$ cat config.mk
export PLATFORM = ihp-sg13g2
export DESIGN_NAME = remap_pipe
export DESIGN_NICKNAME = d
export VERILOG_FILES = /design/src/rtl/remap_pkg.sv /design/src/rtl/remap_piece_find.sv /design/src/rtl/remap_pipe.sv
export SDC_FILE = /design/constraint.sdc
export NUM_CORES = 2
export LEC_CHECK = 0
export ABC_AREA = 1
export ABC_CLOCK_PERIOD_IN_PS = 10950
export BUFFER_PORTS_ARGS = -buffer_cell sg13g2_buf_4
export CAP_MARGIN = 20
export CELL_PAD_IN_SITES_DETAIL_PLACEMENT = 2
export CELL_PAD_IN_SITES_GLOBAL_PLACEMENT = 2
export CORE_ASPECT_RATIO = 1.25
export CORE_MARGIN = 20
export CORE_UTILIZATION = 40
export DETAILED_ROUTE_END_ITERATION = 7
export PLACE_DENSITY_LB_ADDON = 0.25
export SLEW_MARGIN = 20
export SYNTH_ARGS = -nofsm -noshare
export SYNTH_HDL_FRONTEND = slang
export SYNTH_HIERARCHICAL = 1
export SYNTH_SLANG_ARGS = --single-unit
export TNS_END_PERCENT = 1
$ cat constraint.sdc
create_clock -name clk -period 10.95 [get_ports clk]
set_clock_uncertainty 0.05 [all_clocks]
set_input_delay 1.6425 -clock clk [delete_from_list [all_inputs] [get_ports clk]]
set_output_delay 1.6425 -clock clk [all_outputs]
set_load 0.005 [all_outputs]
$ cat src/rtl/remap_pkg.sv
// Shared encodings and table entry types for the programmable piecewise-linear remapper.
package remap_pkg;

  localparam int SLOPE_SHIFT_W = 3;

  typedef enum logic [1:0] {
    SLOPE_ZERO    = 2'd0,
    SLOPE_ADD_SHL = 2'd1,
    SLOPE_SUB_SHR = 2'd2,
    SLOPE_ADD_SHR = 2'd3
  } slope_mode_e;

  typedef enum logic [1:0] {
    CFG_NODE   = 2'd0,
    CFG_INTCPT = 2'd1,
    CFG_SLOPE  = 2'd2,
    CFG_RSVD   = 2'd3
  } cfg_sel_e;

  typedef struct packed {
    slope_mode_e                mode;
    logic [SLOPE_SHIFT_W-1:0]   shift;
  } slope_t;

endpackage

$ cat src/rtl/remap_piece_find.sv
// Piece search: parallel range compares against the node table, lowest matching index wins.
module remap_piece_find #(
  parameter int IN_W      = 16,
  parameter int PIECE_NUM = 42,
  parameter int IDX_W     = $clog2(PIECE_NUM+1)
) (
  input  logic [IN_W-1:0]                m_i,
  input  logic [PIECE_NUM:0][IN_W-1:0]   node_i,
  output logic                           hit_o,
  output logic [IDX_W-1:0]               idx_o
);

  logic [PIECE_NUM-1:0] match;

  for (genvar i = 0; i < PIECE_NUM; i++) begin : g_cmp
    assign match[i] = (node_i[i] < m_i) && (m_i <= node_i[i+1]);
  end

  // Walk downward so the lowest match is the final assignment.
  always_comb begin
    hit_o = |match;
    idx_o = '0;
    for (int i = PIECE_NUM-1; i >= 0; i--) begin
      if (match[i]) idx_o = IDX_W'(i);
    end
  end

endmodule

$ cat src/rtl/remap_pipe.sv
// Three-stage remapper: S1 capture, S2 piece search, S3 slope/intercept arithmetic.
// Tables are only writable while the pipeline is empty, so samples never see a partial update.
module remap_pipe
  import remap_pkg::*;
#(
  parameter int IN_W      = 16,
  parameter int PIECE_NUM = 42,
  parameter int SHIFT_W   = SLOPE_SHIFT_W,
  parameter int IDX_W     = $clog2(PIECE_NUM+1)
) (
  input  logic              clk,
  input  logic              rst_n,
  input  logic              in_valid,
  output logic              in_ready,
  input  logic [IN_W-1:0]   in_data,
  output logic              out_valid,
  input  logic              out_ready,
  output logic [IN_W-2:0]   out_data,
  output logic              out_hit,
  input  logic              cfg_we,
  output logic              cfg_ready,
  input  logic [1:0]        cfg_sel,
  input  logic [IDX_W-1:0]  cfg_addr,
  input  logic [IN_W-1:0]   cfg_wdata
);

  logic [PIECE_NUM:0][IN_W-1:0]   node_q;
  logic [PIECE_NUM-1:0][IN_W-1:0] intcpt_q;
  slope_t [PIECE_NUM-1:0]         slope_q;

  logic [3:1]       vld_q;
  logic [IN_W-1:0]  m1_q, m2_q;
  logic [IDX_W-1:0] idx2_q, idx_d;
  logic             hit2_q, hit_d;
  logic [IN_W-2:0]  data3_q, data_d;
  logic             hit3_q;

  logic stall, accept, cfg_wr;

  assign stall     = vld_q[3] & ~out_ready;
  assign in_ready  = ~stall & ~cfg_we;
  assign accept    = in_valid & in_ready;
  assign cfg_ready = ~|vld_q;
  assign cfg_wr    = cfg_we & cfg_ready;

  assign out_valid = vld_q[3];
  assign out_data  = data3_q;
  assign out_hit   = hit3_q;

  always_ff @(posedge clk or negedge rst_n) begin
    if (!rst_n) begin
      node_q   <= '0;
      intcpt_q <= '0;
      slope_q  <= '0;
    end else if (cfg_wr) begin
      case (cfg_sel_e'(cfg_sel))
        CFG_NODE:   if (cfg_addr <= IDX_W'(PIECE_NUM)) node_q[cfg_addr]  <= cfg_wdata;
        CFG_INTCPT: if (cfg_addr <  IDX_W'(PIECE_NUM)) intcpt_q[cfg_addr] <= cfg_wdata;
        CFG_SLOPE:  if (cfg_addr <  IDX_W'(PIECE_NUM))
                      slope_q[cfg_addr] <= slope_t'(cfg_wdata[SHIFT_W+1:0]);
        default: ;
      endcase
    end
  end

  remap_piece_find #(.IN_W(IN_W), .PIECE_NUM(PIECE_NUM), .IDX_W(IDX_W)) u_find (
    .m_i    (m1_q),
    .node_i (node_q),
    .hit_o  (hit_d),
    .idx_o  (idx_d)
  );

  // S3 arithmetic, all modulo 2^IN_W; a miss forces slope and intercept to zero.
  logic [IN_W-1:0] slope_term, intcpt, r;
  slope_t          se;

  always_comb begin
    se         = slope_q[idx2_q];
    intcpt     = intcpt_q[idx2_q];
    slope_term = '0;
    case (se.mode)
      SLOPE_ZERO:    slope_term = '0;
      SLOPE_ADD_SHL: slope_term = m2_q << se.shift;
      SLOPE_SUB_SHR: slope_term = -(m2_q >> se.shift);
      SLOPE_ADD_SHR: slope_term = m2_q >> se.shift;
      default:       slope_term = '0;
    endcase
    if (!hit2_q) begin
      slope_term = '0;
      intcpt     = '0;
    end
    r      = m2_q + slope_term + intcpt;
    data_d = r[IN_W-1:1];
  end

  always_ff @(posedge clk or negedge rst_n) begin
    if (!rst_n) begin
      vld_q   <= '0;
      m1_q    <= '0;
      m2_q    <= '0;
      idx2_q  <= '0;
      hit2_q  <= 1'b0;
      data3_q <= '0;
      hit3_q  <= 1'b0;
    end else if (!stall) begin
      vld_q <= {vld_q[2:1], accept};
      if (accept) m1_q <= in_data;
      if (vld_q[1]) begin
        m2_q   <= m1_q;
        idx2_q <= idx_d;
        hit2_q <= hit_d;
      end
      if (vld_q[2]) begin
        data3_q <= data_d;
        hit3_q  <= hit2_q;
      end
    end
  end

endmodule

After elaboration in Yosys (flattened, before gate mapping)
Cells that the tools add are included.

word-level totals
  bits in registers = 1628
  input port bits = 45
  output and inout port bits = 19

operators by class
  add/sub/neg operators = 3
  $lt $le $gt $ge = 89
  equality and inequality tests = 5
  shifts and indexed selects = 2
  multiplexer cells = 56
  bitwise operators = 7
  reduce and logical (&&, ||, !) cells = 54

operators with widths
  operator              number
  $bwmux W688           1
  $bwmux W672           1
  $le A16 B16 Y1        42
  $lt A16 B16 Y1        42
  $mux W6               42
  $bwmux W210           1
  $bmux W16 S6          1
  $demux W16 S6         1
  $mux W16              4
  $pmux W16 S4          1
  $logic_and A1 B1 Y1   43
  $reduce_or A42 Y1     1
  $add A16 B16 Y16      2
  $bmux W5 S6           1
  $demux W5 S6          1
  $neg A16 Y16          1
  $shl A16 B3 Y16       1
  $shr A16 B3 Y16       1
  $lt A6 B7 Y1 const B  2
  $mux W5               2
  $reduce_and A3 Y1     3
  $eq A2 B2 Y1 const B  3
  $ge A6 B1 Y1 const B  1
  $le A6 B6 Y1 const B  1
  other kinds (8)       17

Longest topological paths before layout
  depth in word-level cells = 44
  mapped depth = 52

By module
The synthesis kept the hierarchy.

by module, submodules not included
  module            instances  cells each  area an instance (um^2)  seq. area each (um^2)
  remap_pipe        1          8071        134262.1                 79753.8
  remap_piece_find  1          2398        21194.3                  0.0

Least setup slack after synthesis
OpenSTA, ideal clock, no wires.

  path kind = input to output
  start point = input out_ready
  end point = output in_ready
  arrival time = 1.789 ns
  data required time = 9.257 ns
  setup slack = 7.468 ns
  stages on the path = 2
  cell sequence = nor2_1 nor2_1

between the ends
  cells in the longest elaborated chain, start to end = 4

ends and longest elaborated chain
  item                         line              RTL
  from (decl)                  remap_pipe.sv:17  input logic out_ready,
  $not A1 Y1                   remap_pipe.sv:40  assign stall = vld_q[3] & ~out_ready;
  $and A1 B1 Y1                remap_pipe.sv:40
  $not A1 Y1 (no source line)  --
  $and A1 B1 Y1                remap_pipe.sv:41  assign in_ready = ~stall & ~cfg_we;
  to (decl)                    remap_pipe.sv:14  output logic in_ready,

Every way passes these cells.

Final worst setup path
  start point = register idx2_q[2]
  end point = register data3_q[14], in the netlist out_data[14]

between the ends
  cells in the longest elaborated chain, start to end = 8
  elaborated cells between the ends (all ways) = 16
  those cells by class = 3 x add/sub; 3 x eq/ne; 2 x shift; 7 x mux; 1 x reduce/logical

ends and longest elaborated chain
  item                           line                                RTL
  from (decl)                    remap_pipe.sv:33                    logic [IDX_W-1:0] idx2_q, idx_d;
  from (signal assigned)         remap_pipe.sv:110                   idx2_q <= idx_d;
  $bmux W5 S6                    remap_pipe.sv:78                    se = slope_q[idx2_q];
  $mux W5 (implied by the code)  remap_pipe.sv:78
  $shr A16 B3 Y16                remap_pipe.sv:84, remap_pipe.sv:85
  $neg A16 Y16                   remap_pipe.sv:84                    SLOPE_SUB_SHR: slope_term = -(m2_q >> se.shift);
  $pmux W16 S4                   remap_pipe.sv:81                    case (se.mode)
  $mux W16                       remap_pipe.sv:88                    if (!hit2_q) begin
  $add A16 B16 Y16               remap_pipe.sv:92                    r = m2_q + slope_term + intcpt;
  $add A16 B16 Y16 (*)           remap_pipe.sv:92
  to (signal assigned)           remap_pipe.sv:114                   data3_q <= data_d;
  to (decl)                      remap_pipe.sv:35                    logic [IN_W-2:0] data3_q, data_d;

Every way passes the cells marked *; elsewhere a longest branch is shown, timed or not. The select of a mux whose other input is x is not followed.
A chain may end at the register's enable or synchronous reset.

==> qor.txt <==
status -> complete, but fails checks
violations in the final reports -> fanout limit
vias -> 77600
nets -> 11300
Yosys reg bits -> 1628
Setup Buffers After CTS -> 0
Cell Int Power -> 0.0129 W
worst skew pair latency -> 0.47 ns
synth warn -> 4
RD Place Congestion -> 0.479
P_leak -> 14100 nW
antenna violations before repair -> 3
Boundary Pins -> 64
drt initial violations -> 4413
Worst Hold Class -> reg2reg
# port buffers -> 63
P&R area growth vs syn -> 8.79%
Die Wd -> 598 um
final core occ -> 43.9%
Slowest-stage cell, CP -> dfrbpq_1
Post-Syn Nets -> 10500
pin count of the biggest net entering global routing -> 17
logic gate share of total power -> 19.8%
pins over their fanout limit -> 1
crit path time final -> 5.42 ns
vias per cell -> 6.90
Max Fclk -> 0.185 GHz
CP delay by family, top -> simple AND/OR/NAND/NOR gates
Mean Syn Cell Area -> 14.9 sq um
CTS tree -> built
post-route setup slack -> 5.53 ns
CP Buf/Inv Count -> 8
total power divided by cell area -> 102 mW/mm^2
final worst-path cycle share -> 49.5%
clock network power share -> 31.4%
Critical Path Max Stage Delay -> 0.31 ns
Post-CTS Hold Buffers -> 0
Slew Viols, Final -> 0
area post-placement -> 0.157 sq mm
Worst Setup End Kind -> register
RSZ-0062 raised after global routing -> false
Placed Instances -> 11000
Chip Height -> 737 um
Layout Cells excl Fill -> 11300
Unique masters post-synth -> 41
Reg power frac -> 48.8%
Metal2 wire length -> 246000 um
Bufs on Longest Clock Path -> 4
Synth Cell Area -> 0.155 sq mm
Slew @ Worst Pin -> 1.09 ns
most frequent cell on the critical path -> nand3_1
vias in the first global route -> 80400
CTS clk-pin slew, worst paths -> 0.03 ns
antenna viol nets, final -> 0
dpl ws -> 5.61 ns
Routed WL -> 444000 um
switch share -> 25.7%
Hold Fails Final Rpt -> 0
# rows -> 183
Required @ worst endpoint -> 11.24 ns
Slew HR -> 56.6%
CTS Sinks -> 1628
final setup vio count -> 0
GRT Residual Overflow -> 0
CTS root buf -> buf_16
full die area -> 0.440 sq mm
layout cell share with drive strength beyond 1 -> 3.82%
setup TNS -> 0 ns
Syn Inst Count -> 10500
part of the Yosys area used for sequential elements -> 51.3%
core area -> 0.385 sq mm
Main synth FF type -> dfrbpq_1
first-pass GRT wire length -> 652000 um
Starting Density -> 40.3%
final HPWL from detailed placement -> 347000 um
drt drc -> 0
arrival time worst endpoint -> 5.71 ns
post-route cell area -> 0.169 sq mm
P_sw -> 0.00445 W
1st-pass router iterations -> 5
Well Taps -> 0
Max Cap Viol -> 0
DR WL Metal3 -> 183000 um
WL per Instance -> 39.5 um
maximum VDD drop -> 0.00652 V
wire length on Metal4 -> 15600 um
WS Path Type -> reg2reg
post-cts sizing count -> 0
H-tree Lvls -> 5
CP max FO -> 8
clock buffer count from CTS -> 253
GRT Total Usage -> 12.6%
Worst setup SP type -> register
==> worst paths after layout <==
| kind | from | to | slack, ns | cells after the start |
|---|---|---|---|---|
| max | idx2_q[2]$_DFFE_PN0P_ | out_data[14]$_DFFE_PN0P_ | 5.53 | 43 |
| min | intcpt_q[206]$_DFFE_PN0P_ | intcpt_q[206]$_DFFE_PN0P_ | 0.24 | 2 |
| max reg2reg | idx2_q[2]$_DFFE_PN0P_ | out_data[14]$_DFFE_PN0P_ | 5.53 | 43 |
| min reg2reg | intcpt_q[206]$_DFFE_PN0P_ | intcpt_q[206]$_DFFE_PN0P_ | 0.24 | 2 |
| max in group asynchronous | rst_n | node_q[633]$_DFFE_PN0P_ | 6.78 | 11 |
| min in group asynchronous | rst_n | node_q[175]$_DFFE_PN0P_ | 1.42 | 1 |
==> logic make-up after synthesis <==
| logic type | Yosys count | synth area share (%) |
|---|---|---|
| compound gates | 2859 | 17.3 |
| xor+xnor | 47 | 0.439 |
| flops | 1628 | 51.3 |
| mux | 33 | 0.385 |
| simple gates | 4297 | 22.1 |
| buf+inv | 1605 | 8.52 |
==> synth_stat cells, types with 17 or more instances <==
library cell  instances  area share (%)
a21o_1               40            0.33
a21oi_1             393             2.3
a221oi_1             17            0.16
a22oi_1             372             2.6
and2_1               23            0.13
and3_1               26            0.21
buf_1               690             3.2
buf_16               18            0.53
buf_2               101            0.59
buf_4                79            0.74
buf_8                71             1.1
dfrbpq_1           1628              51
inv_1               619             2.2
mux2_1               33            0.39
nand2_1            2395              11
nand2_2              38            0.27
nand2b_1            480             2.8
nand3_1             486             2.8
nand3b_1             29            0.24
nand4_1              58            0.41
nor2_1              496             2.3
nor2b_1             114            0.67
nor3_1               74            0.43
nor4_1               40            0.28
o21ai_1            2026              12
xnor2_1              33            0.31
==> placed cells by master, fill, tap and decap left out, drive strengths merged <==
cell,n
a21o,42
a21oi,402
a221oi,17
a22oi,372
and2,27
and3,27
and4,3
antennanp,1
buf,1744
dfrbpq,1628
inv,647
mux2,33
nand2,2433
nand2b,486
nand3,486
nand3b,29
nand4,58
nor2,506
nor2b,118
nor3,74
nor4,40
o21ai,2026
or2,9
or3,1
xnor2,33
xor2,14
==> per-stage QoR <==
step	power [W]	hold slack, ns
floorplan	0.0108	0.216
global placement	0.0118	0.225
detailed placement	0.0119	0.229
CTS	0.0173	0.237
global route	0.0179	0.247
finish	0.0173	0.236
==> worst register-to-register path: cells and delay by family, from the launching register on <==
kind | cells | stage delay (ns)
flops | 1 | 0.31
xor+xnor | 2 | 0.32
buf+inv | 8 | 1.66
simple gates | 30 | 2.69
compound gates | 3 | 0.28
==> power groups by stage <==
stage | Sequential [W] | Clock, W | Combinational [W]
final | 0.00846 | 0.00544 | 0.00343
after floorplan | 0.00843 | 0 | 0.00240
after global placement | 0.00853 | 0 | 0.00331
after detailed placement | 0.00853 | 0 | 0.00341
after global routing | 0.00848 | 0.00566 | 0.00379
after CTS | 0.00847 | 0.00543 | 0.00343
==> cell type report <==
cell class / count / area, sq um
clock buffers: 265 / 12000
diodes: 1 / 5.44
inverters: 646 / 3690
multi-input cells: 7236 / 62500
clock inverters: 1 / 10.9
flip-flops and latches: 1628 / 79800
repair buffers: 1479 / 11200
fillers: 25300 / 216000
==> sequential cells by signal, summed over array words and instances, names as in the netlist <==
name      count
hit2_q        1
idx2_q        6
intcpt_q    672
m1_q         16
m2_q         16
node_q      688
out_data     15
out_hit       1
slope_q     210
vld_q         3
==> per-layer routing <==
| layer | vias up | GRT usage, % | share of wire, % |
|---|---|---|---|
| Metal1 | 37500 | - | - |
| Metal2 | 38500 | 32.5 | 55 |
| Metal3 | 1533 | 18.7 | 41 |
| Metal4 | 21 | 0.634 | 3.5 |
| Metal5 | - | 0 | 0.043 |
Power figures use the tool's default switching activity.
